Note: the PDK is modified. The flow below ran on IHP SG13G2 with a modified .lib file, in which the cells' delays, pin capacitances and power were randomly rescaled. The results are therefore not those of the original IHP SG13G2. The other PDK files (.lef, .gds, wire RC) are unchanged.

==> config.mk <==
export PLATFORM = ihp-sg13g2
export DESIGN_NAME = fwd_scoreboard_flat
export DESIGN_NICKNAME = d
export VERILOG_FILES = /design/src/rtl/fwd_scoreboard_if.sv /design/src/rtl/fwd_scoreboard.sv /design/src/flat_wrapper.sv
export SDC_FILE = /design/constraint.sdc
export NUM_CORES = 1
export LEC_CHECK = 0
export ABC_CLOCK_PERIOD_IN_PS = 1100
export BUFFER_PORTS_ARGS = -buffer_cell sg13g2_buf_2
export CORE_ASPECT_RATIO = 0.6
export CORE_MARGIN = 17
export CORE_UTILIZATION = 45
export CTS_CLUSTER_DIAMETER = 50
export CTS_CLUSTER_SIZE = 8
export DETAILED_ROUTE_END_ITERATION = 12
export LIB_FILES = /design/modified/sg13g2_stdcell_typ_1p20V_25C.lib
export PLACE_DENSITY = 0.73
export SETUP_SLACK_MARGIN = 0.3
export SLEW_MARGIN = 40
export SYNTH_ARGS = -nofsm -noshare
export SYNTH_HDL_FRONTEND = slang
export SYNTH_SLANG_ARGS = --single-unit
==> constraint.sdc <==
create_clock -name i_clk -period 1.1 [get_ports i_clk]
set_clock_uncertainty 0.2 [all_clocks]
set_input_delay 0.22 -clock i_clk [delete_from_list [all_inputs] [get_ports i_clk]]
set_output_delay 0.22 -clock i_clk [all_outputs]
set_load 0.01 [all_outputs]
==> src/rtl/fwd_scoreboard_if.sv <==
// Issue-side bundle between the ID stage and fwd_scoreboard: ID operand/destination
// fields and control in, stall and forwarding selects out.
interface fwd_scoreboard_if #(
    parameter int AW    = 5,
    parameter int DEPTH = 3
);
    localparam int SELW = $clog2(DEPTH + 1);

    logic            i_hold;
    logic            i_flush;
    logic            i_id_valid;
    logic [AW-1:0]   i_id_rs;
    logic [AW-1:0]   i_id_rt;
    logic            i_id_use_rs;
    logic            i_id_use_rt;
    logic [AW-1:0]   i_id_rd;
    logic            i_id_regwrite;
    logic            i_id_memread;
    logic            i_id_branch;
    logic            o_id_stall;
    logic [SELW-1:0] o_ex_fwd_a;
    logic [SELW-1:0] o_ex_fwd_b;
    logic [SELW-1:0] o_id_fwd_a;
    logic [SELW-1:0] o_id_fwd_b;
    logic [15:0]     o_stall_cnt;

    modport master (
        output i_hold, i_flush, i_id_valid, i_id_rs, i_id_rt, i_id_use_rs, i_id_use_rt,
               i_id_rd, i_id_regwrite, i_id_memread, i_id_branch,
        input  o_id_stall, o_ex_fwd_a, o_ex_fwd_b, o_id_fwd_a, o_id_fwd_b, o_stall_cnt
    );

    modport slave (
        input  i_hold, i_flush, i_id_valid, i_id_rs, i_id_rt, i_id_use_rs, i_id_use_rt,
               i_id_rd, i_id_regwrite, i_id_memread, i_id_branch,
        output o_id_stall, o_ex_fwd_a, o_ex_fwd_b, o_id_fwd_a, o_id_fwd_b, o_stall_cnt
    );
endinterface

==> src/rtl/fwd_scoreboard.sv <==
// Scoreboard-based forwarding/hazard unit: destination-tag shift pipeline after ID,
// EX forward selects, load-use stall, stall counter. FWD_BRANCH_EN adds ID branch forwarding.
module fwd_scoreboard #(
    parameter int AW     = 5,
    parameter int DEPTH  = 3,
    parameter int LD_RDY = 3
) (
    input  logic           i_clk,
    input  logic           i_rst,
    fwd_scoreboard_if.slave bus
);
    localparam int SELW = $clog2(DEPTH + 1);

    typedef struct packed {
        logic            hit;
        logic            ld;
        logic [SELW-1:0] k;
    } win_t;

    logic [DEPTH:1]  r_valid;
    logic [DEPTH:1]  r_regwr;
    logic [DEPTH:1]  r_memrd;
    logic [AW-1:0]   r_rd [1:DEPTH];
    logic [SELW-1:0] r_ex_fwd_a;
    logic [SELW-1:0] r_ex_fwd_b;
    logic [15:0]     r_stall_cnt;

    logic [DEPTH:1]  w_prod;
    logic [DEPTH:1]  w_match_a;
    logic [DEPTH:1]  w_match_b;
    win_t            w_win_a;
    win_t            w_win_b;
    logic [SELW-1:0] w_ex_sel_a;
    logic [SELW-1:0] w_ex_sel_b;
    logic            w_ex_stall_a;
    logic            w_ex_stall_b;
    logic            w_br_stall;
    logic [SELW-1:0] w_id_fwd_a;
    logic [SELW-1:0] w_id_fwd_b;
    logic            w_stall;
    logic            w_issue;

    genvar gi;
    generate
        for (gi = 1; gi <= DEPTH; gi++) begin : g_match
            assign w_prod[gi]    = r_valid[gi] && r_regwr[gi] && (r_rd[gi] != '0);
            assign w_match_a[gi] = w_prod[gi] && bus.i_id_use_rs && (r_rd[gi] == bus.i_id_rs);
            assign w_match_b[gi] = w_prod[gi] && bus.i_id_use_rt && (r_rd[gi] == bus.i_id_rt);
        end
    endgenerate

    // Youngest producer (smallest stage index) wins.
    function automatic win_t pick(input logic [DEPTH:1] m, input logic [DEPTH:1] ld);
        win_t w;
        w = '0;
        for (int k = DEPTH; k >= 1; k--) begin
            if (m[k]) begin
                w.hit = 1'b1;
                w.ld  = ld[k];
                w.k   = SELW'(k);
            end
        end
        return w;
    endfunction

    // The producer sits one stage further along once the consumer reaches EX.
    function automatic logic [SELW:0] ex_select(input win_t w);
        int kk;
        kk = int'(w.k) + 1;
        if (!w.hit || kk > DEPTH)
            return '0;
        else if (w.ld && kk < LD_RDY)
            return {1'b1, {SELW{1'b0}}};
        else
            return {1'b0, SELW'(kk)};
    endfunction

    always_comb begin
        w_win_a = pick(w_match_a, r_memrd);
        w_win_b = pick(w_match_b, r_memrd);
        {w_ex_stall_a, w_ex_sel_a} = ex_select(w_win_a);
        {w_ex_stall_b, w_ex_sel_b} = ex_select(w_win_b);
    end

`ifdef FWD_BRANCH_EN
    logic w_br_stall_a;
    logic w_br_stall_b;

    // Branch compare happens in ID, so no +1 shift; stage 1 is still in EX and not ready.
    always_comb begin
        w_br_stall_a = 1'b0;
        w_br_stall_b = 1'b0;
        w_id_fwd_a   = '0;
        w_id_fwd_b   = '0;
        if (bus.i_id_branch && bus.i_id_valid) begin
            if (w_win_a.hit) begin
                if (int'(w_win_a.k) == 1 || (w_win_a.ld && int'(w_win_a.k) < LD_RDY))
                    w_br_stall_a = 1'b1;
                else
                    w_id_fwd_a = w_win_a.k;
            end
            if (w_win_b.hit) begin
                if (int'(w_win_b.k) == 1 || (w_win_b.ld && int'(w_win_b.k) < LD_RDY))
                    w_br_stall_b = 1'b1;
                else
                    w_id_fwd_b = w_win_b.k;
            end
        end
        w_br_stall = w_br_stall_a || w_br_stall_b;
    end
`else
    logic w_unused_branch;
    assign w_unused_branch = bus.i_id_branch;
    assign w_br_stall      = 1'b0;
    assign w_id_fwd_a      = '0;
    assign w_id_fwd_b      = '0;
`endif

    assign w_stall = bus.i_id_valid && !bus.i_flush && (w_ex_stall_a || w_ex_stall_b || w_br_stall);
    assign w_issue = bus.i_id_valid && !bus.i_flush && !w_stall;

    generate
        for (gi = 2; gi <= DEPTH; gi++) begin : g_shift
            always_ff @(posedge i_clk or posedge i_rst) begin
                if (i_rst) begin
                    r_valid[gi] <= 1'b0;
                    r_regwr[gi] <= 1'b0;
                    r_memrd[gi] <= 1'b0;
                    r_rd[gi]    <= '0;
                end else if (!bus.i_hold) begin
                    r_valid[gi] <= r_valid[gi-1];
                    r_regwr[gi] <= r_regwr[gi-1];
                    r_memrd[gi] <= r_memrd[gi-1];
                    r_rd[gi]    <= r_rd[gi-1];
                end
            end
        end
    endgenerate

    always_ff @(posedge i_clk or posedge i_rst) begin
        if (i_rst) begin
            r_valid[1]  <= 1'b0;
            r_regwr[1]  <= 1'b0;
            r_memrd[1]  <= 1'b0;
            r_rd[1]     <= '0;
            r_ex_fwd_a  <= '0;
            r_ex_fwd_b  <= '0;
            r_stall_cnt <= '0;
        end else if (!bus.i_hold) begin
            if (w_issue) begin
                r_valid[1] <= 1'b1;
                r_regwr[1] <= bus.i_id_regwrite;
                r_memrd[1] <= bus.i_id_memread;
                r_rd[1]    <= bus.i_id_rd;
                r_ex_fwd_a <= w_ex_sel_a;
                r_ex_fwd_b <= w_ex_sel_b;
            end else begin
                r_valid[1] <= 1'b0;
                r_regwr[1] <= 1'b0;
                r_memrd[1] <= 1'b0;
                r_rd[1]    <= '0;
                r_ex_fwd_a <= '0;
                r_ex_fwd_b <= '0;
            end
            if (w_stall && r_stall_cnt != 16'hFFFF)
                r_stall_cnt <= r_stall_cnt + 16'd1;
        end
    end

    assign bus.o_id_stall  = w_stall;
    assign bus.o_ex_fwd_a  = r_ex_fwd_a;
    assign bus.o_ex_fwd_b  = r_ex_fwd_b;
    assign bus.o_id_fwd_a  = w_id_fwd_a;
    assign bus.o_id_fwd_b  = w_id_fwd_b;
    assign bus.o_stall_cnt = r_stall_cnt;
endmodule

==> src/flat_wrapper.sv <==
// flat-port wrapper written by rule: the top's interface ports become plain ports
module fwd_scoreboard_flat 
#(
    parameter int AW     = 5,
    parameter int DEPTH  = 3,
    parameter int LD_RDY = 3
)
  (i_clk, i_rst, bus_i_hold, bus_i_flush, bus_i_id_valid, bus_i_id_rs, bus_i_id_rt, bus_i_id_use_rs, bus_i_id_use_rt, bus_i_id_rd, bus_i_id_regwrite, bus_i_id_memread, bus_i_id_branch, bus_o_id_stall, bus_o_ex_fwd_a, bus_o_ex_fwd_b, bus_o_id_fwd_a, bus_o_id_fwd_b, bus_o_stall_cnt);
  fwd_scoreboard_if #(.AW(AW), .DEPTH(DEPTH)) bus_i ();
  input  logic i_clk;
  input  logic i_rst;
  input wire logic [$bits(bus_i.i_hold)-1:0] bus_i_hold;
  input wire logic [$bits(bus_i.i_flush)-1:0] bus_i_flush;
  input wire logic [$bits(bus_i.i_id_valid)-1:0] bus_i_id_valid;
  input wire logic [$bits(bus_i.i_id_rs)-1:0] bus_i_id_rs;
  input wire logic [$bits(bus_i.i_id_rt)-1:0] bus_i_id_rt;
  input wire logic [$bits(bus_i.i_id_use_rs)-1:0] bus_i_id_use_rs;
  input wire logic [$bits(bus_i.i_id_use_rt)-1:0] bus_i_id_use_rt;
  input wire logic [$bits(bus_i.i_id_rd)-1:0] bus_i_id_rd;
  input wire logic [$bits(bus_i.i_id_regwrite)-1:0] bus_i_id_regwrite;
  input wire logic [$bits(bus_i.i_id_memread)-1:0] bus_i_id_memread;
  input wire logic [$bits(bus_i.i_id_branch)-1:0] bus_i_id_branch;
  output wire logic [$bits(bus_i.o_id_stall)-1:0] bus_o_id_stall;
  output wire logic [$bits(bus_i.o_ex_fwd_a)-1:0] bus_o_ex_fwd_a;
  output wire logic [$bits(bus_i.o_ex_fwd_b)-1:0] bus_o_ex_fwd_b;
  output wire logic [$bits(bus_i.o_id_fwd_a)-1:0] bus_o_id_fwd_a;
  output wire logic [$bits(bus_i.o_id_fwd_b)-1:0] bus_o_id_fwd_b;
  output wire logic [$bits(bus_i.o_stall_cnt)-1:0] bus_o_stall_cnt;
  assign bus_i.i_hold = bus_i_hold;
  assign bus_i.i_flush = bus_i_flush;
  assign bus_i.i_id_valid = bus_i_id_valid;
  assign bus_i.i_id_rs = bus_i_id_rs;
  assign bus_i.i_id_rt = bus_i_id_rt;
  assign bus_i.i_id_use_rs = bus_i_id_use_rs;
  assign bus_i.i_id_use_rt = bus_i_id_use_rt;
  assign bus_i.i_id_rd = bus_i_id_rd;
  assign bus_i.i_id_regwrite = bus_i_id_regwrite;
  assign bus_i.i_id_memread = bus_i_id_memread;
  assign bus_i.i_id_branch = bus_i_id_branch;
  assign bus_o_id_stall = bus_i.o_id_stall;
  assign bus_o_ex_fwd_a = bus_i.o_ex_fwd_a;
  assign bus_o_ex_fwd_b = bus_i.o_ex_fwd_b;
  assign bus_o_id_fwd_a = bus_i.o_id_fwd_a;
  assign bus_o_id_fwd_b = bus_i.o_id_fwd_b;
  assign bus_o_stall_cnt = bus_i.o_stall_cnt;
  fwd_scoreboard #(.AW(AW), .DEPTH(DEPTH), .LD_RDY(LD_RDY)) u_core (.i_clk(i_clk), .i_rst(i_rst), .bus(bus_i));
endmodule
==> ihp-sg13g2_excerpts/config.mk <==
# Excerpt of ihp-sg13g2/config.mk
# The design's config.mk overrides what is set with ?=.
export DONT_USE_CELLS += \
sg13g2_lgcp_1 \
sg13g2_sighold \
sg13g2_slgcp_1 \
sg13g2_dfrbp_2
export IO_PLACER_V ?= Metal2
export IO_PLACER_H ?= Metal3
export CORE_MARGIN ?= 17.5
export PLACE_DENSITY ?= 0.65
export MIN_ROUTING_LAYER    ?= Metal2
export MAX_ROUTING_LAYER    ?= Metal5
==> ihp-sg13g2_excerpts/tech.lef <==
# Excerpt of ihp-sg13g2/lef/sg13g2_tech.lef
LAYER Metal2
  TYPE ROUTING ;
  DIRECTION VERTICAL ;
  PITCH 0.48 ;
  WIDTH 0.20 ;
END Metal2
LAYER Metal3
  TYPE ROUTING ;
  DIRECTION HORIZONTAL ;
  PITCH 0.42 ;
  WIDTH 0.20 ;
END Metal3
LAYER Metal4
  TYPE ROUTING ;
  DIRECTION VERTICAL ;
  PITCH 0.48 ;
  WIDTH 0.20 ;
END Metal4
LAYER Metal5
  TYPE ROUTING ;
  DIRECTION HORIZONTAL ;
  PITCH 0.42 ;
  WIDTH 0.20 ;
END Metal5
# Excerpt of ihp-sg13g2/lef/sg13g2_stdcell.lef
SITE CoreSite
  CLASS CORE ;
  SIZE 0.48 BY 3.78 ;
END CoreSite
==> ihp-sg13g2_excerpts/setRC.tcl <==
# Excerpt of ihp-sg13g2/setRC.tcl
# kohm/um and pF/um, for estimates until the routed wires are extracted.
set_layer_rc -layer Metal2 -resistance 2.53519E-03 -capacitance 1.69121E-04
set_layer_rc -layer Metal3 -resistance 1.54329E-03 -capacitance 1.82832E-04
set_layer_rc -layer Metal4 -resistance 6.31424E-04 -capacitance 1.66454E-04
set_layer_rc -layer Metal5 -resistance 6.84051E-04 -capacitance 8.57431E-05
set_wire_rc -signal -resistance 2.07259E-03 -capacitance 1.73072E-04
set_wire_rc -clock -resistance 2.48603E-03 -capacitance 1.44812E-04
==> ihp-sg13g2_excerpts/modified/cells.lib <==
/* modified .lib: these are not the original PDK's values */
/* An excerpt, not the whole library; the values are the modified ones that the flow read. Cells:
   for some kinds of gate, the type with the most instances after synthesis of run 1. Some cells of
   the worst setup path after layout of run 1 are included. Some of that path's arcs have their
   delay table, with only the index points near the path's slews and loads. Of an arc's conditions,
   only those that set its delay on the path are kept. Further tables are examples, with their first
   few index points only. Everything else is left out. */
/* /design/modified/sg13g2_stdcell_typ_1p20V_25C.lib (modified) */
library (sg13g2_stdcell_typ_1p20V_25C) {
  delay_model : table_lookup;
  capacitive_load_unit (1,pf);
  leakage_power_unit : "1pW";
  time_unit : "1ns";
  voltage_unit : "1V";
  input_threshold_pct_fall : 50;
  input_threshold_pct_rise : 50;
  nom_voltage : 1.2;
  output_threshold_pct_fall : 50;
  output_threshold_pct_rise : 50;
  slew_lower_threshold_pct_fall : 20;
  slew_lower_threshold_pct_rise : 20;
  slew_upper_threshold_pct_fall : 80;
  slew_upper_threshold_pct_rise : 80;
  power_lut_template (POWER_7x7ds1) {
    variable_1 : input_transition_time;
    variable_2 : total_output_net_capacitance;
  }
  lu_table_template (TIMING_DELAY_7x7ds1) {
    variable_1 : input_net_transition;
    variable_2 : total_output_net_capacitance;
  }
  power_lut_template (passive_POWER_7x1ds1) {
    variable_1 : input_transition_time;
  }
  cell (sg13g2_a21oi_1) {
    area : 9.072;
    cell_leakage_power : 137.372;
    pin (Y) {
      direction : "output";
      function : "!((A1*A2)+B1)";
    }
    pin (A1) {
      direction : "input";
      capacitance : 0.00277281;
      rise_capacitance : 0.00274705;
      fall_capacitance : 0.00279857;
    }
    pin (A2) {
      direction : "input";
      capacitance : 0.00280553;
      rise_capacitance : 0.00284815;
      fall_capacitance : 0.00276291;
    }
    pin (B1) {
      direction : "input";
      capacitance : 0.00264803;
      rise_capacitance : 0.0027129;
      fall_capacitance : 0.00258317;
    }
  }
  cell (sg13g2_a21oi_2) {
    area : 14.5152;
    pin (Y) {
      direction : "output";
      function : "!((A1*A2)+B1)";
      timing () {
        related_pin : "A2";
        timing_sense : negative_unate;
        timing_type : combinational;
        cell_rise (TIMING_DELAY_7x7ds1) {
          index_1 ("0.0186, 0.0966, 0.174");
          index_2 ("0.001, 0.0468");
          values ( \
            "0.0372266, 0.135578", \
            "0.0573405, 0.159765", \
            "0.0690106, 0.180084" \
          );
        }
      }
    }
    pin (A1) {
      direction : "input";
      capacitance : 0.005348;
      rise_capacitance : 0.00529746;
      fall_capacitance : 0.00539852;
    }
    pin (A2) {
      direction : "input";
      capacitance : 0.00559386;
      rise_capacitance : 0.00567765;
      fall_capacitance : 0.00551006;
    }
    pin (B1) {
      direction : "input";
      capacitance : 0.0051889;
      rise_capacitance : 0.00531912;
      fall_capacitance : 0.00505868;
    }
  }
  cell (sg13g2_and2_1) {
    area : 9.072;
    cell_leakage_power : 273.844;
    pin (X) {
      direction : "output";
      function : "(A*B)";
      timing () {
        related_pin : "A";
        timing_sense : positive_unate;
        timing_type : combinational;
        cell_rise (TIMING_DELAY_7x7ds1) {
          index_1 ("0.0186, 0.0966, 0.174");
          index_2 ("0.001, 0.0234");
          values ( \
            "0.0722643, 0.147239", \
            "0.107351, 0.183387", \
            "0.130376, 0.207313" \
          );
        }
      }
    }
    pin (A) {
      direction : "input";
      capacitance : 0.0020849;
      rise_capacitance : 0.00208638;
      fall_capacitance : 0.00208341;
    }
    pin (B) {
      direction : "input";
      capacitance : 0.00207962;
      rise_capacitance : 0.00212339;
      fall_capacitance : 0.00203585;
    }
  }
  cell (sg13g2_buf_1) {
    area : 7.2576;
    cell_leakage_power : 114.73;
    pin (X) {
      direction : "output";
      function : "A";
      timing () {
        related_pin : "A";
        timing_sense : positive_unate;
        timing_type : combinational;
        cell_rise (TIMING_DELAY_7x7ds1) {
          index_1 ("0.0186, 0.0966, 0.174");
          index_2 ("0.001, 0.0234, 0.039");
          values ( \
            "0.0362817, 0.08418, 0.11599", \
            "0.0605712, 0.108936, 0.140799", \
            "0.0757652, 0.124669, 0.15647" \
          );
        }
      }
    }
    pin (A) {
      direction : "input";
      capacitance : 0.00190125;
      rise_capacitance : 0.00192589;
      fall_capacitance : 0.0018766;
    }
  }
  cell (sg13g2_buf_2) {
    area : 9.072;
    pin (X) {
      direction : "output";
      function : "A";
      timing () {
        related_pin : "A";
        timing_sense : positive_unate;
        timing_type : combinational;
        cell_rise (TIMING_DELAY_7x7ds1) {
          index_1 ("0.0186, 0.0966, 0.174");
          index_2 ("0.001, 0.0468");
          values ( \
            "0.0409299, 0.0921275", \
            "0.0682611, 0.120248", \
            "0.0859451, 0.139013" \
          );
        }
      }
    }
    pin (A) {
      direction : "input";
      capacitance : 0.00220018;
      rise_capacitance : 0.00223692;
      fall_capacitance : 0.00216344;
    }
  }
  cell (sg13g2_dfrbpq_1) {
    area : 48.9888;
    cell_leakage_power : 571.778;
    pin (Q) {
      direction : "output";
      function : "IQ";
    }
    pin (CLK) {
      direction : "input";
      capacitance : 0.00293586;
      rise_capacitance : 0.00314751;
      fall_capacitance : 0.00268893;
      internal_power () {
        rise_power (passive_POWER_7x1ds1) {
          index_1 ("0.0186, 0.0966, 0.174");
          values ( \
            "0.00972118, 0.00938124, 0.00940447" \
          );
        }
      }
    }
    pin (D) {
      direction : "input";
      capacitance : 0.0015048;
      rise_capacitance : 0.0014941;
      fall_capacitance : 0.0015155;
    }
    pin (RESET_B) {
      direction : "input";
      capacitance : 0.00539186;
      rise_capacitance : 0.00540239;
      fall_capacitance : 0.00538308;
    }
    ff (IQ,IQN) {
      clear : "RESET_B'";
      clocked_on : "CLK";
      next_state : "D";
    }
  }
  cell (sg13g2_dfrbpq_2) {
    area : 50.8032;
    pin (Q) {
      direction : "output";
      function : "IQ";
      timing () {
        related_pin : "CLK";
        timing_sense : non_unate;
        timing_type : rising_edge;
        cell_rise (TIMING_DELAY_7x7ds1) {
          index_1 ("0.0186, 0.0966");
          index_2 ("0.001, 0.0468, 0.078");
          values ( \
            "0.142357, 0.203358, 0.240383", \
            "0.174274, 0.235267, 0.272264" \
          );
        }
      }
    }
    pin (CLK) {
      direction : "input";
      capacitance : 0.0029458;
      rise_capacitance : 0.00315781;
      fall_capacitance : 0.00269845;
    }
    pin (D) {
      direction : "input";
      capacitance : 0.00150868;
      rise_capacitance : 0.00149813;
      fall_capacitance : 0.00151923;
    }
    pin (RESET_B) {
      direction : "input";
      capacitance : 0.00543856;
      rise_capacitance : 0.00544954;
      fall_capacitance : 0.00542942;
    }
    ff (IQ,IQN) {
      clear : "RESET_B'";
      clocked_on : "CLK";
      next_state : "D";
    }
  }
  cell (sg13g2_inv_1) {
    area : 5.4432;
    cell_leakage_power : 135.457;
    pin (Y) {
      direction : "output";
      function : "!(A)";
      timing () {
        related_pin : "A";
        timing_sense : negative_unate;
        timing_type : combinational;
        cell_rise (TIMING_DELAY_7x7ds1) {
          index_1 ("0.0186, 0.0966, 0.174");
          index_2 ("0.001, 0.0234");
          values ( \
            "0.0154235, 0.0636727", \
            "0.0298751, 0.0955342", \
            "0.0370945, 0.120773" \
          );
        }
      }
    }
    pin (A) {
      direction : "input";
      capacitance : 0.00312552;
      rise_capacitance : 0.00318193;
      fall_capacitance : 0.00306912;
    }
  }
  cell (sg13g2_mux2_1) {
    area : 18.144;
    cell_leakage_power : 280.826;
    pin (X) {
      direction : "output";
      function : "(!S*A0)+(S*A1)";
      timing () {
        related_pin : "A0";
        timing_sense : positive_unate;
        timing_type : combinational;
        cell_rise (TIMING_DELAY_7x7ds1) {
          index_1 ("0.0186, 0.0966, 0.174");
          index_2 ("0.001, 0.0234, 0.039");
          values ( \
            "0.0699862, 0.132546, 0.171869", \
            "0.101446, 0.1643, 0.203709", \
            "0.122854, 0.1865, 0.226035" \
          );
        }
      }
    }
    pin (A0) {
      direction : "input";
      capacitance : 0.00205761;
      rise_capacitance : 0.00208903;
      fall_capacitance : 0.00202618;
    }
    pin (A1) {
      direction : "input";
      capacitance : 0.00213461;
      rise_capacitance : 0.00216591;
      fall_capacitance : 0.00210332;
    }
    pin (S) {
      direction : "input";
      capacitance : 0.00373723;
      rise_capacitance : 0.00377148;
      fall_capacitance : 0.00370298;
    }
  }
  cell (sg13g2_nand2_1) {
    area : 7.2576;
    cell_leakage_power : 99.1196;
    pin (Y) {
      direction : "output";
      function : "!(A*B)";
    }
    pin (A) {
      direction : "input";
      capacitance : 0.00213559;
      rise_capacitance : 0.00216645;
      fall_capacitance : 0.00210472;
    }
    pin (B) {
      direction : "input";
      capacitance : 0.00220381;
      rise_capacitance : 0.00229106;
      fall_capacitance : 0.00211655;
    }
  }
  cell (sg13g2_nand3_1) {
    area : 9.072;
    pin (Y) {
      direction : "output";
      function : "!(A*B*C)";
      timing () {
        related_pin : "B";
        timing_sense : negative_unate;
        timing_type : combinational;
        cell_fall (TIMING_DELAY_7x7ds1) {
          index_1 ("0.0186, 0.0966");
          index_2 ("0.001, 0.0234");
          values ( \
            "0.0474502, 0.167892", \
            "0.0705778, 0.198528" \
          );
        }
      }
    }
    pin (A) {
      direction : "input";
      capacitance : 0.00213103;
      rise_capacitance : 0.00215765;
      fall_capacitance : 0.00210441;
    }
    pin (B) {
      direction : "input";
      capacitance : 0.00222702;
      rise_capacitance : 0.00230503;
      fall_capacitance : 0.00214901;
    }
    pin (C) {
      direction : "input";
      capacitance : 0.00220459;
      rise_capacitance : 0.00229419;
      fall_capacitance : 0.00211499;
    }
  }
  cell (sg13g2_nor4_1) {
    area : 10.8864;
    cell_leakage_power : 102.755;
    pin (Y) {
      direction : "output";
      function : "!(A+B+C+D)";
      timing () {
        related_pin : "A";
        timing_sense : negative_unate;
        timing_type : combinational;
        cell_rise (TIMING_DELAY_7x7ds1) {
          index_1 ("0.0186, 0.0966");
          index_2 ("0.001, 0.0234");
          values ( \
            "0.0718394, 0.237213", \
            "0.0875198, 0.253377" \
          );
        }
      }
      internal_power () {
        related_pin : "D";
        rise_power (POWER_7x7ds1) {
          index_1 ("0.0186, 0.0966");
          index_2 ("0.001, 0.0234, 0.039");
          values ( \
            "0.00526491, 0.00571328, 0.00569617", \
            "0.00501801, 0.00537544, 0.00542024" \
          );
        }
      }
    }
    pin (A) {
      direction : "input";
      capacitance : 0.00268807;
      rise_capacitance : 0.00265716;
      fall_capacitance : 0.00271898;
    }
    pin (B) {
      direction : "input";
      capacitance : 0.0027027;
      rise_capacitance : 0.00269448;
      fall_capacitance : 0.00271091;
    }
    pin (C) {
      direction : "input";
      capacitance : 0.0026751;
      rise_capacitance : 0.00268755;
      fall_capacitance : 0.00266263;
    }
    pin (D) {
      direction : "input";
      capacitance : 0.00254933;
      rise_capacitance : 0.00263201;
      fall_capacitance : 0.00246666;
    }
  }
  cell (sg13g2_o21ai_1) {
    area : 9.072;
    cell_leakage_power : 130.439;
    pin (Y) {
      direction : "output";
      function : "!((A1+A2)*B1)";
      timing () {
        related_pin : "A1";
        timing_sense : negative_unate;
        timing_type : combinational;
        cell_rise (TIMING_DELAY_7x7ds1) {
          index_1 ("0.0186, 0.0966, 0.174");
          index_2 ("0.001, 0.0234");
          values ( \
            "0.0501311, 0.16772", \
            "0.0715112, 0.192024", \
            "0.085413, 0.212824" \
          );
        }
      }
    }
    pin (A1) {
      direction : "input";
      capacitance : 0.0030344;
      rise_capacitance : 0.00311776;
      fall_capacitance : 0.00295103;
    }
    pin (A2) {
      direction : "input";
      capacitance : 0.00300654;
      rise_capacitance : 0.00317479;
      fall_capacitance : 0.00283829;
    }
    pin (B1) {
      direction : "input";
      capacitance : 0.00288867;
      rise_capacitance : 0.00296966;
      fall_capacitance : 0.00280768;
    }
  }
  cell (sg13g2_or2_1) {
    area : 9.072;
    cell_leakage_power : 173.491;
    pin (X) {
      direction : "output";
      function : "(A+B)";
      timing () {
        related_pin : "A";
        timing_sense : positive_unate;
        timing_type : combinational;
        cell_rise (TIMING_DELAY_7x7ds1) {
          index_1 ("0.0186, 0.0966, 0.174");
          index_2 ("0.001, 0.0234, 0.039");
          values ( \
            "0.0597487, 0.129681, 0.17572", \
            "0.0991422, 0.16963, 0.215725", \
            "0.124547, 0.195956, 0.242008" \
          );
        }
      }
    }
    pin (A) {
      direction : "input";
      capacitance : 0.00232062;
      rise_capacitance : 0.00231174;
      fall_capacitance : 0.0023295;
    }
    pin (B) {
      direction : "input";
      capacitance : 0.00215929;
      rise_capacitance : 0.00220802;
      fall_capacitance : 0.00211055;
    }
  }
  cell (sg13g2_tielo) {
    area : 7.2576;
    cell_leakage_power : 57.848;
    pin (L_LO) {
      direction : "output";
      function : "0";
    }
  }
  cell (sg13g2_xnor2_1) {
    area : 14.5152;
    pin (Y) {
      direction : "output";
      function : "!(A^B)";
      timing () {
        related_pin : "A";
        timing_sense : positive_unate;
        timing_type : combinational;
        when : "B";
        cell_rise (TIMING_DELAY_7x7ds1) {
          index_1 ("0.0186, 0.0966");
          index_2 ("0.001, 0.0234");
          values ( \
            "0.0685493, 0.132449", \
            "0.0976754, 0.162501" \
          );
        }
      }
    }
    pin (A) {
      direction : "input";
      capacitance : 0.00590288;
      rise_capacitance : 0.00593773;
      fall_capacitance : 0.00586803;
    }
    pin (B) {
      direction : "input";
      capacitance : 0.00534273;
      rise_capacitance : 0.00536509;
      fall_capacitance : 0.00532036;
    }
  }
  cell (sg13g2_xor2_1) {
    area : 14.5152;
    cell_leakage_power : 373.33;
    pin (X) {
      direction : "output";
      function : "(A^B)";
      internal_power () {
        related_pin : "B";
        rise_power (POWER_7x7ds1) {
          index_1 ("0.0186, 0.0966");
          index_2 ("0.001, 0.0234");
          values ( \
            "0.00831214, 0.00782236", \
            "0.00749698, 0.00743204" \
          );
        }
      }
    }
    pin (A) {
      direction : "input";
      capacitance : 0.00603253;
      rise_capacitance : 0.00610433;
      fall_capacitance : 0.00596072;
    }
    pin (B) {
      direction : "input";
      capacitance : 0.00539239;
      rise_capacitance : 0.00547761;
      fall_capacitance : 0.00530717;
    }
  }
}
# results with the modified .lib
======== Word-level counts from Yosys, hierarchy flattened ========
Index checks and enable logic that the tools add are counted.
word-level totals
  register bits after elaboration ......... 44
  logic and storage cells ................. 81
  input port bits ......................... 25
  output and inout bits ................... 25
cells by class
  equal/unequal tests ..................... 7
  mux-type cells .......................... 16
  $lt $le $gt $ge ......................... 4
  bitwise logic cells ..................... 1
  $add $sub $neg .......................... 3
  reduce and logical (&&, ||, !) cells .... 35
operator list
  operator               number
  $gt 32x3->1 const B    2
  $lt 32x3->1 const B    2
  $eq 5x5->1             6
  $logic_and 1x1->1      24
  $mux 4                 6
  $add 16x1->16 const B  1
  $ne 16x16->1 const B   1
  $reduce_bool 5->1      3
  $mux 3                 4
  $add 2x1->3 const B    2
  $mux 5                 1
  $logic_not 1->1        4
  $mux 2                 2
  $logic_or 1x1->1       3
  $mux 1                 3
  $reduce_and 2->1       1
  $not 1->1              1

======== Depth between registers and ports, before layout ========
Gate-level depths: netlist of run 1.
  depth in word-level cells ............... 17
  depth in mapped cells ................... 7
  depth with buffers taken out ............ 5

======== Worst setup path after synthesis of run 1 ========
OpenSTA, ideal clock, no wires.
  path type ............................... register to register
  from .................................... register u_core.r_stall_cnt[1] (netlist: u_core.bus.o_stall_cnt[1])
  to ...................................... register u_core.r_stall_cnt[14] (netlist: u_core.bus.o_stall_cnt[14])
  setup slack ............................. -33 ps
  stages on the path, launching flop included .. 6
  required time ........................... 797 ps
  arrival time ............................ 830 ps
  setup time .............................. 103 ps
  buffers on the path ..................... 0
  clock period less this slack ............ 1,133 ps
  cell sequence ........................... dfrbpq_1 nand4_1 nor4_2 nand4_1 nor3_1 mux2_1
between the ends
  longest elaborated chain between the ends .. 3
  elaborated cells between the ends (all ways) .. 4
  classes of those cells .................. 1 x add/sub; 1 x eq/ne; 2 x reduce/logical
RTL lines
  item                                                                   RTL line               source
  start, declared                                                        fwd_scoreboard.sv:26   logic [15:0] r_stall_cnt;
  start signal, assigned                                                 fwd_scoreboard.sv:166  r_stall_cnt <= r_stall_cnt + 16'd1;
  parallel branches: the longest is 3 deep, another holds $add 16x1->16  n/a
Parallel ways; which one is timed is not known.
A chain may end at the register's enable or synchronous reset.

======== Final worst setup path of run 1 ========
  from .................................... register u_core.r_rd[13] in the netlist's numbering
  to ...................................... output bus_o_id_stall
between the ends
  longest elaborated chain between the ends .. 12
  elaborated cells between the ends (all ways) .. 28
  classes of those cells .................. 2 x add/sub; 4 x order compare; 2 x eq/ne; 6 x mux; 14 x reduce/logical
RTL lines
  item                                                       RTL line                                    source
  start, declared                                            fwd_scoreboard.sv:23                        logic [AW-1:0] r_rd [1:DEPTH];
  $reduce_bool 5->1                                          fwd_scoreboard.sv:46                        assign w_prod[gi] = r_valid[gi] && r_regwr[gi] && (r_rd[gi] != '0);
  $logic_and 1x1->1                                          fwd_scoreboard.sv:46
  $logic_and 1x1->1, on equally long branches (2 in series)  fwd_scoreboard.sv:47, fwd_scoreboard.sv:48
  $mux 4                                                     fwd_scoreboard.sv:57                        if (m[k]) begin
  $add 2x1->3                                                fwd_scoreboard.sv:69                        kk = int'(w.k) + 1;
  $lt 32x3->1                                                fwd_scoreboard.sv:72                        else if (w.ld && kk < LD_RDY)
  $logic_and 1x1->1                                          fwd_scoreboard.sv:72
  $mux 3                                                     fwd_scoreboard.sv:72
  $mux 3                                                     fwd_scoreboard.sv:70                        if (!w.hit || kk > DEPTH)
  $logic_or 1x1->1 (*)                                       fwd_scoreboard.sv:119                       assign w_stall = bus.i_id_valid && !bus.i_flush && (w_ex_stall_a || w_ex_stall_b || w_br_stall);
  $logic_and 1x1->1 (*)                                      fwd_scoreboard.sv:119
  end, declared                                              flat_wrapper.sv:23                          output wire logic [$bits(bus_i.o_id_stall)-1:0] bus_o_id_stall;
Every way passes the cells marked *; elsewhere a longest branch is shown, timed or not.

======== Cells and area after synthesis of run 1, for the excerpt's cell types ========
cells by type
  cell type        number  area (um^2)
  dfrbpq_1         35      1,714.6
  xor2_1           24      348.4
  nand2_1          24      174.2
  nor4_1           17      185.1
  inv_1            17      92.5
  o21ai_1          13      117.9
  xnor2_1          9       130.6
  buf_1            9       65.3
  mux2_1           8       145.2
  nand3_1          6       54.4
  and2_1           5       45.4
  a21oi_1          4       36.3
  or2_1            2       18.1
  a21oi_2          1       14.5
  buf_2            1       9.1
  tielo            1       7.3
  other types (9)  27      290.3
  total            203     3,449.1

======== Worst setup path after layout of run 1, arc by arc ========
With extracted wires. A load is pins plus wire; the timer also models wire resistance, so a delay can differ from the table's value at that load.
start of the path
  path type ............................... register to output
  launch clock arrival .................... 0.1560 ns
arc by arc
  cell type  arc       edges         wire delay to the input (ns)  input transition (ns)  fanout  load capacitance (pF)  cell delay (ns)  output arrival (ns)
  dfrbpq_2   CLK to Q  rise to rise  0.0000                        0.0304                 4       0.0315                 0.1873           0.3433
  buf_1      A to X    rise to rise  0.0008                        0.0636                 1       0.0074                 0.0641           0.4082
  xnor2_1    A to Y    rise to rise  0.0001                        0.0294                 1       0.0050                 0.0841           0.4924
  and2_1     A to X    rise to rise  0.0000                        0.0673                 2       0.0061                 0.1113           0.6038
  buf_1      A to X    rise to rise  0.0000                        0.0418                 2       0.0059                 0.0539           0.6578
  nand3_1    B to Y    rise to fall  0.0000                        0.0246                 2       0.0089                 0.0920           0.7498
  a21oi_2    A2 to Y   fall to rise  0.0001                        0.0839                 1       0.0074                 0.0682           0.8181
  buf_2      A to X    rise to rise  0.0001                        0.0438                 1       0.0125                 0.0626           0.8808
end of the path
  arrival time ............................ 0.8809 ns
  required time ........................... 0.6800 ns
  setup slack ............................. -0.2009 ns

# results with the modified .lib
==> summary.md, run 1 <==
| Metric | Value |
|---|---|
| Max-fanout violation count | 0 |
| Chip height | 102 um |
| Cts bufs inserted | 9 |
| Grt total ovfl | 0 |
| WL Metal4 | 789 um |
| Fmax | 0.769 GHz |
| CP required | 0.68 ns |
| Worst Setup End Kind | output pin |
| GP Congestion | 0.486 |
| Status | finished with violations |
| Top cells by area, synth | dfrbpq_1 50%, xor2_1 10%, nor4_1 5.4% |
| Final worst path period share | 118% |
| Mean Syn Cell Area | 17.0 um2 |
| CP max stage delay | 0.19 ns |
| Endpoints failing setup | 29 |
| Post-Synthesis Cells | 203 |
| Final hold viol count | 0 |
| Final Instance Area | 5640 um2 |
| Failing checks | setup timing |
| Share of post-route cells with drive strength above 1 | 38.8% |
| Non-filler cells, final | 371 |
| Initial core utilization | 47.8% |
| VDD IR-drop max | 5190 uV |
| CTS tree | done |
| Clk sinks | 35 |
| Synthesized flop and latch total | 35 |
| Largest net degree at the start of global routing | 9 |
| DIE AREA | 15000 um2 |
| CTS clk-pin slew, worst paths | 0.03 ns |
| Initial antenna violation count | 0 |
| Global Route Usage Sum | 8.55% |
| Wirelength per Cell | 26.8 um |
| Crit Path Max Fanout | 4 |
| Min cycle time layout | 1.30 ns |
| Std-Cell Rows | 17 |
| Port bufs | 44 |
| Root Buffer | buf_4 |
| Number of diodes | 0 |
| Kind of critical path | flop to output pin |
| Slew margin rel. | 92.8% |
| Crit-path leading delay family | simple AND/OR/NAND/NOR gates |
| Metal2 WL | 4910 um |
| DRC Markers | 0 |
| Pwr Density | 486 nW/um2 |
| Worst path arrival time | 0.88 ns |
| Routed wire length | 9950 um |
| Crit-path slowest cell | dfrbpq_2 |
| CP dominant cell by count | buf_1 |
| Initial drt markers | 180 |
| Post-layout nets | 391 |
| Final Max Slew Viols | 0 |
| Mapped cell area | 3450 um2 |
| CP Buf/Inv Count | 3 |
| MaxCap Viol Count | 0 |
| Area post-placement | 4260 um2 |
| DR pass1 iterations | 4 |
| P&R area growth vs syn | 63.5% |
| First-pass GRT wire length | 14300 um |
| Avg Vias per Cell | 5.74 |
| DP HPWL | 5700 um |
| Worst Tran Pin Value | 0.181 ns |
| Worst setup SP type | flop |
| CP cell instances | buf_1, xnor2_1, and2_1, buf_1, nand3_1, a21oi_2, buf_2 |
| Area of the core | 7220 um2 |
| Vias in the first global route | 2116 |
| Clk Latency, worst-skew pair | 0.16 ns |
| Placed cells | 293 |
| H-Tree Depth | 3 |
| RSZ-0062 raised after global routing | yes |
| Ports | 50 |
| Die span in x | 147 um |
| Static Leak | 172 nW |
| Ys Warns | 1 |
| Hold_ws | 0.0442 ns |
| Fin worst setup slack | -0.201 ns |
| Register area share after synthesis | 49.7% |
| Post-synth cell types | 25 |
| Hold Crit Class | input pin to asynchronous set/reset pin |
| Metal3 WL | 4210 um |
| Area leader, netlist | dfrbpq_1 |
| Synth top area share | 49.7% |
| Routed vias | 2128 |
| Setup TNS | -3.49 ns |
| Max clock buf depth | 2 |
| Final ANT Viol Nets | 0 |
| Tapcells | 0 |
[metal layers]
metal	track usage (%)	share of wire [%]
Metal2	21.3	49
Metal4	0.275	7.9
Metal5	0	0.43
Metal3	13.6	42
[placed cells by master (no fill, tap or decap)]
master         Yosys  routed
nand2_1           24      23
and2_2             0       1
nor4_2             1      14
nor4_1            17       4
a21oi_2            1       2
xnor2_1            9       9
or4_2              1       1
nand4_1            6       6
dfrbpq_2           0      21
nand2b_1           3       3
nor3_2             0       6
nand2_2            0       1
nor2_1             5       2
dfrbpq_1          35      14
dlygate4sd3_1      0       7
buf_8              0      31
buf_2              1      50
and2_1             5       4
mux2_1             8       8
nor2_2             0       3
o21ai_1           13      13
inv_2              0       2
nand3_1            6       6
inv_1             17      20
buf_1              9      72
or2_1              2       2
a22oi_1            1       1
and4_1             2       2
a21oi_1            4       3
buf_4              2      12
tielo              1       4
xor2_1            24      24
[worst reg2reg max path: cells and delay by family, from the launching register on]
family                    cells  stage delay [ns]
AOI/OAI and AO/OA             3             0.25
and+or+nand+nor               1             0.07
buffers and inverters         6             0.38
DFF                           1             0.17
xor gates and xnor gates      1             0.10
[registers in the layout, summed over array words and instances, names as in the netlist]
signal,cells
u_core.bus.o_ex_fwd_a,2
u_core.bus.o_ex_fwd_b,2
u_core.bus.o_stall_cnt,16
u_core.r_memrd,1
u_core.r_rd,10
u_core.r_regwr,2
u_core.r_valid,2
[worst paths after layout]
kind | cells after the start | slack [ns] | to | startpoint
max | 7 | -0.20 | bus_o_id_stall | u_core.r_rd[13]$_DFFE_PP0N_
min | 2 | 0.04 | u_core.bus.o_stall_cnt[6]$_DFFE_PP0P_ | i_rst
max reg2reg | 11 | -0.18 | u_core.r_rd[11]$_DFFE_PP0N_ | u_core.r_rd[10]$_DFFE_PP0N_
min reg2reg | 2 | 0.05 | u_core.bus.o_ex_fwd_b[1]$_DFFE_PP0N_ | u_core.bus.o_ex_fwd_b[1]$_DFFE_PP0N_
max in group asynchronous | 3 | 0.43 | u_core.bus.o_stall_cnt[13]$_DFFE_PP0P_ | i_rst
min in group i_clk | 2 | 0.05 | u_core.bus.o_ex_fwd_b[1]$_DFFE_PP0N_ | u_core.bus.o_ex_fwd_b[1]$_DFFE_PP0N_
[through the flow]
stage | total power [mW] | worst slack [ns] | utilization [%]
after global placement | 1.79 | -0.106 | 59.1
after floorplan | 1.69 | 0.00810 | -
after global routing | 2.82 | -0.269 | 78.1
after detailed placement | 1.79 | -0.136 | 59.1
after CTS | 2.68 | -0.147 | 72.7
final | 2.74 | -0.201 | 78.1
[synthesized netlist by cell type]
master and number:
dfrbpq_1 35, nand2_1 24, xor2_1 24, inv_1 17, nor4_1 17, o21ai_1 13, buf_1 9, xnor2_1 9
mux2_1 8, nand3_1 6, nand4_1 6, nor3_1 6, and2_1 5, nor2_1 5, a21oi_1 4, nand2b_1 3
and4_1 2, buf_4 2, or2_1 2, a21oi_2 1, a22oi_1 1, buf_2 1, nor4_2 1, or4_2 1
tielo 1
[layout make-up]
cell class	count	area [um2]
repair buffers	161	1850
flip-flops and latches	35	1750
multi-input cells	138	1740
fillers	263	1580
clock buffers	11	145
inverters	17	96.2
tie cells	4	29.0
clock inverters	5	27.2
[cells by family (layout without fill, tap and decap cells)]
kind of cell | Yosys count | count (layout) | share of synthesized area [%]
compound gates | 19 | 19 | 5.21
xor+xnor | 33 | 33 | 13.9
buf+inv | 29 | 194 | 5.68
flops | 35 | 35 | 49.7
mux | 8 | 8 | 4.21
other cells | 1 | 4 | 0.210
simple gates | 78 | 78 | 21.1
[power by group]
group	internal (mW)	total, mW	switching (mW)
clock network	0.537	0.873	0.337
logic	0.187	0.299	0.113
registers	1.54	1.57	0.0289
[repair_timing]
item	CTS	global route
resized for setup	66	34
hold buffers	7	0
setup endpoints to repair	46	50
endpoints found under the hold margin	7	0
pin swaps	29	30
setup buffers	30	25
(Power assumes the default switching activity.)
==> inputs of run 2 (changes only) <==
Settings changed: ABC_CLOCK_PERIOD_IN_PS 1100 to 1200, PLACE_DENSITY 0.73 to 0.7.
Clock period 1.1 ns to 1.2 ns, I/O delays scaled along.
# results with the modified .lib
==> summary.md, run 2 (same netlist as run 1, synthesis figures left out) <==
| Metric | Value |
|---|---|
| Status | finished with violations |
| Failing checks | setup timing |
| P&R area growth vs syn | 39.9% |
| Share of post-route cells with drive strength above 1 | 33.9% (-4.9 points) |
| Wirelength per Cell | 23.7 um (-11%) |
| CTS clk-pin slew, worst paths | 0.03 ns (about the same) |
| Slew margin rel. | 93.6% (+0.81 points) |
| Clk Latency, worst-skew pair | 0.15 ns (about the same) |
| CP cell instances | xor2_1, nor4_2, buf_1, buf_2, buf_2, a22oi_1, buf_2, buf_8, buf_8, nor4_2, xor2_1 |
| Non-filler cells, final | 327 (-12%) |
| Flop2flop setup slack | -0.14 ns (+0.04 ns) |
| Max clock buf depth | 2 (unchanged) |
| Tapcells | 0 (unchanged) |
| First-pass GRT wire length | 11900 um (-17%) |
| Crit-path slowest cell | dfrbpq_2 |
| Cts bufs inserted | 9 (unchanged) |
| DIE AREA | 15000 um2 (unchanged) |
| Area post-placement | 4230 um2 (-0.68%) |
| Final ANT Viol Nets | 0 (unchanged) |
| RSZ-0062 raised after global routing | yes |
| Setup TNS | -2.19 ns (+1.31 ns) |
| CTS tree | done |
| Fin worst setup slack | -0.138 ns (+0.0627 ns) |
| Port bufs | 44 (unchanged) |
| Routed vias | 1779 (-16%) |
| Grt total ovfl | 0 (unchanged) |
| Avg Vias per Cell | 5.44 (-5.2%) |
| CP dominant cell by count | buf_2 |
| Final hold viol count | 0 (unchanged) |
| Pwr Density | 510 nW/um2 (+5.0%) |
| Static Leak | 190 nW (+11%) |
| Hold-fix buffers, CTS | 0 (-7) |
| Worst setup SP type | flop |
| Max FFs per register | 16 (unchanged) |
| Crit Path Max Fanout | 7 (+3) |
| Kind of critical path | flop to flop |
| Final Max Slew Viols | 0 (unchanged) |
| Hold endpoint | u_core.r_rd[11]$_DFFE_PP0N_ |
| Initial antenna violation count | 0 (unchanged) |
| DRC Markers | 0 (unchanged) |
| Pre-CTS setup slack | -0.0353 ns (+0.101 ns) |
| Hold Crit Start | bus_i_id_rd[1] |
| Worst hold path cell count | 3 |
| DP HPWL | 5560 um (-2.4%) |
| VDD IR-drop max | 6460 uV (+24%) |
| DR pass1 iterations | 4 (unchanged) |
| Endpoints failing setup | 27 (-6.9%) |
| GP Congestion | 0.484 (-0.41%) |
| Largest net degree at the start of global routing | 9 (unchanged) |
| Most common cell after layout, fill and taps aside | buf_1 |
| Min cycle time layout | 1.34 ns |
| Std-Cell Rows | 17 (unchanged) |
| Reg-to-Reg End | u_core.bus.o_stall_cnt[3]$_DFFE_PP0P_ |
| Ports | 50 (unchanged) |
| Commonest non-fill, non-tap cells in the layout | 56 x buf_1, 55 x buf_2, 24 x xor2_1 |
| Vias in the first global route | 1859 (-12%) |
| Initial drt markers | 89 (-51%) |
| MaxCap Viol Count | 0 (unchanged) |
| Placed cells | 283 (-3.4%) |
| Post-layout nets | 347 (-11%) |
| CP required | 1.05 ns (+0.37 ns) |
| H-Tree Depth | 3 (unchanged) |
| Worst R2R Start | u_core.r_rd[12]$_DFFE_PP0N_ |
| Cells on worst reg2reg path | 11 (unchanged) |
| Area of the core | 7220 um2 (unchanged) |
| Max-fanout violation count | 0 (unchanged) |
| Initial core utilization | 47.8% (unchanged) |
| Root Buffer | buf_4 |
| Clk sinks | 35 (unchanged) |
| Chip height | 102 um (unchanged) |
| Worst Setup End Kind | flop |
| Die span in x | 147 um (unchanged) |
| Hold_ws | 0.0152 ns (-0.0290 ns) |
| Hold Crit Class | input pin to flop |
| Final worst path period share | 112% |
| Number of diodes | 0 (unchanged) |
| Fmax | 0.747 GHz |
| Final Instance Area | 4830 um2 (-14%) |
| CP max stage delay | 0.18 ns (about the same) |
| Worst Tran Pin Value | 0.161 ns (-0.0203 ns) |
| Worst path arrival time | 1.18 ns (+0.30 ns) |
| Routed wire length | 7770 um (-22%) |
| Global Route Usage Sum | 7.06% (-1.5 points) |
## run 2: area by class of cell
type                            instances  area (um2)
Inverter                               17        94.3
Timing Repair Buffer                  117        1070
Multi-Input combinational cell        138        1720
Fill cell                             352        2390
Clock inverter                          5        27.2
Tie cell                                4        29.0
Sequential cell                        35        1740
Clock buffer                           11         145
## run 2: metal layers
| metal | global-route usage (%) | up-vias | wire (um) |
|---|---|---|---|
| Metal1 | - | 953 | - |
| Metal2 | 17.0 | 801 | 4000 |
| Metal3 | 11.8 | 25 | 3590 |
| Metal4 | 0 | 0 | 167 |
| Metal5 | 0 | - | 0 |
## run 2: power breakdown
part | total, mW | switching [mW] | internal (mW)
registers | 1.43 | 0.0252 | 1.41
clock network | 0.788 | 0.296 | 0.492
logic | 0.239 | 0.0907 | 0.148
total | 2.46 | 0.412 | 2.05
## run 2: worst max path at each step
stage,start,to,slack (ns),cells after the start
floorplan,u_core.bus.o_stall_cnt[2]$_DFFE_PP0P_,u_core.bus.o_stall_cnt[14]$_DFFE_PP0P_,0.11,5
global placement,bus_i_id_rs[2],u_core.bus.o_stall_cnt[6]$_DFFE_PP0P_,-0.04,8
detailed placement,bus_i_id_rs[2],u_core.bus.o_stall_cnt[3]$_DFFE_PP0P_,-0.04,8
CTS,u_core.r_rd[10]$_DFFE_PP0N_,bus_o_id_stall,-0.06,6
global route,u_core.r_rd[13]$_DFFE_PP0N_,u_core.bus.o_stall_cnt[7]$_DFFE_PP0P_,-0.20,11
finish,u_core.r_rd[12]$_DFFE_PP0N_,u_core.bus.o_stall_cnt[3]$_DFFE_PP0P_,-0.14,11
## run 2: timing repair
action / CTS / global route
setup buffers: 18 / 10
endpoints found under the setup margin: 31 / 32
pin swaps: 25 / 14
gates resized for setup: 25 / 14
## run 2: stage by stage
stage | power, mW | utilization (%)
finish | 2.46 | 66.9
global route | 2.54 | 66.9
CTS | 2.46 | 64.9
detailed placement | 1.63 | 58.7
global placement | 1.63 | 58.7
floorplan | 1.55 | -
## run 2: worst max-delay path, delay by kind of cell, from the launching register on
kind | cells | cell delay (ns)
compound gates | 1 | 0.08
flops | 1 | 0.18
xor+xnor | 2 | 0.22
buf+inv | 6 | 0.36
simple gates | 2 | 0.20
==> inputs of run 3 (changes only) <==
Settings changed: SETUP_SLACK_MARGIN 0.3 to 0.05.
# results with the modified .lib
==> summary.md, run 3 (same netlist as run 1, synthesis figures left out) <==
| Metric | Value |
|---|---|
| Status | finished with violations |
| Failing checks | setup timing |
| Most common cell after layout, fill and taps aside | buf_1 |
| Non-filler cells, final | 336 (+2.8%) |
| Root Buffer | buf_4 |
| Final worst path period share | 106% (-5.2 points) |
| Slew margin rel. | 93.1% (-0.53 points) |
| RSZ-0062 raised after global routing | yes |
| Kind of critical path | flop to output pin |
| Total power | 2.42 mW (-1.6%) |
| DP HPWL | 5740 um (+3.1%) |
| Avg Vias per Cell | 5.60 (+2.9%) |
| Routed vias | 1881 (+5.7%) |
| DRC Markers | 0 (unchanged) |
| Crit-path leading delay family | simple AND/OR/NAND/NOR gates |
| Worst Tran Pin Value | 0.174 ns (+0.0132 ns) |
| Worst Setup End Kind | output pin |
| Fillers | 334 (-5.1%) |
| Max clock buf depth | 2 (unchanged) |
| Crit-path slowest cell | dfrbpq_2 |
| Final Max Slew Viols | 0 (unchanged) |
| DIE AREA | 15000 um2 (unchanged) |
| Max FFs per register | 16 (unchanged) |
| Endpoints failing setup | 6 (-78%) |
| MaxCap Viol Count | 0 (unchanged) |
| Hold Crit Class | input pin to flop |
| First-pass GRT wire length | 12000 um (+0.85%) |
| Cts bufs inserted | 9 (unchanged) |
| Grt total ovfl | 0 (unchanged) |
| Tapcells | 0 (unchanged) |
| Die span in x | 147 um (unchanged) |
| Routed wire length | 8080 um (+4.1%) |
| P&R area growth vs syn | 41.8% |
| CP required | 0.76 ns (-0.29 ns) |
| Placed cells | 294 (+3.9%) |
| Hold_ws | 0.0157 ns (+0.000504 ns) |
| H-Tree Depth | 3 (unchanged) |
| Initial core utilization | 47.8% (unchanged) |
| Setup TNS | -0.104 ns (+2.08 ns) |
| Largest net degree at the start of global routing | 9 (unchanged) |
| CTS clk-pin slew, worst paths | 0.03 ns (about the same) |
| CP max stage delay | 0.18 ns (about the same) |
| GP Congestion | 0.488 (+0.83%) |
| Worst setup SP type | flop |
| Final hold viol count | 0 (unchanged) |
| Commonest non-fill, non-tap cells in the layout | 66 x buf_1, 54 x buf_2, 26 x dfrbpq_1 |
| Share of post-route cells with drive strength above 1 | 31.5% (-2.4 points) |
| Internal power | 2.02 mW (-1.3%) |
| Worst path arrival time | 0.84 ns (-0.34 ns) |
| Final ANT Viol Nets | 0 (unchanged) |
| Wirelength per Cell | 24.1 um (+1.3%) |
| Port bufs | 44 (unchanged) |
| Std-Cell Rows | 17 (unchanged) |
| Ports | 50 (unchanged) |
| Pre-CTS setup slack | -0.104 ns (-0.0690 ns) |
| Multi-input logic area | 1730 um2 (+0.53%) |
| Initial drt markers | 87 (-2.2%) |
| Crit Path Max Fanout | 4 (-3) |
| Switching power | 400 uW (-2.9%) |
| Area post-placement | 4180 um2 (-1.2%) |
| Gate power share | 10.2% (+0.5 points) |
| Initial antenna violation count | 0 (unchanged) |
| Chip height | 102 um (unchanged) |
| Min cycle time layout | 1.28 ns (-0.0626 ns) |
| CP cell instances | xor2_1, nor4_2, buf_1, nand3_1, a21oi_2, buf_2 |
| Clock power share | 30.7% (-1.3 points) |
| Fmax | 0.784 GHz (+4.9%) |
| Vias in the first global route | 1865 (+0.32%) |
| Final Instance Area | 4890 um2 (+1.3%) |
| Pwr Density | 496 nW/um2 (-2.8%) |
| CTS tree | done |
| DR pass1 iterations | 4 (unchanged) |
| Util after Layout | 67.7% (+0.88 points) |
| Global Route Usage Sum | 7.17% (+0.11 points) |
| Clk sinks | 35 (unchanged) |
| Post-layout nets | 358 (+3.2%) |
| Max-fanout violation count | 0 (unchanged) |
| Area of the core | 7220 um2 (unchanged) |
| Switching share of total power | 16.5% (-0.23 points) |
| Clk Latency, worst-skew pair | 0.15 ns (about the same) |
| Hold-fix buffers, CTS | 0 (unchanged) |
| Fin worst setup slack | -0.0756 ns (+0.0626 ns) |
| Number of diodes | 0 (unchanged) |
| Sequential cell area | 1730 um2 (-0.42%) |
| VDD IR-drop max | 6460 uV (-0.11%) |
| Sequential group share of total power | 59.1% (+0.8 points) |
| Static Leak | 192 nW (+0.58%) |
| CP Buf/Inv Count | 2 (-4) |
==> run 3: worst paths after layout <==
check,slack (ns),cells past startpoint,to,from
max in group asynchronous,0.43,3,u_core.r_rd[7]$_DFFE_PP0N_,i_rst
min reg2reg,0.04,1,u_core.bus.o_stall_cnt[11]$_DFFE_PP0P_,u_core.bus.o_stall_cnt[11]$_DFFE_PP0P_
max reg2reg,-0.01,10,u_core.bus.o_ex_fwd_b[1]$_DFFE_PP0N_,u_core.r_rd[13]$_DFFE_PP0N_
max,-0.08,6,bus_o_id_stall,u_core.r_rd[13]$_DFFE_PP0N_
min in group asynchronous,0.16,2,u_core.bus.o_stall_cnt[8]$_DFFE_PP0P_,i_rst
min,0.02,3,u_core.r_rd[14]$_DFFE_PP0N_,bus_i_id_rd[4]
==> run 3: final cells by class <==
type / count / area share [%]
Clock inverter: 5 / 0.557
Clock buffer: 9 / 2.67
Multi-Input combinational cell: 138 / 35.4
Tie cell: 4 / 0.594
Inverter: 17 / 1.89
Timing Repair Buffer: 128 / 23.5
Sequential cell: 35 / 35.4
==> run 3: worst register-to-register path: stages (launching register included) <==
cell and delay, ns:
dfrbpq_2 0.18, xnor2_1 0.10, and2_1 0.12, buf_1 0.05
buf_2 0.05, a22oi_1 0.08, buf_1 0.07, o21ai_1 0.07
buf_4 0.10, buf_1 0.05, o21ai_1 0.04
==> run 3: routing by layer <==
layer / track usage [%] / wire length, um / vias up
Metal3: 11.7 / 3470 / 39
Metal1: - / - / 972
Metal2: 17.6 / 4460 / 870
Metal4: 0 / 147 / 0
Metal5: 0 / 0 / -
==> run 3: repair_timing <==
| action | CTS | global route |
|---|---|---|
| setup buffers | 13 | 15 |
| resized for setup | 35 | 20 |
| setup endpoints to repair | 21 | 27 |
| pin swaps | 23 | 33 |
==> run 3: power by group through the flow <==
stage	clock network (mW)	logic [mW]	registers, mW
final	0.743	0.247	1.43
after global routing	0.807	0.266	1.44
after CTS	0.758	0.218	1.43
after detailed placement	0	0.199	1.44
after global placement	0	0.194	1.44
after floorplan	0	0.105	1.43
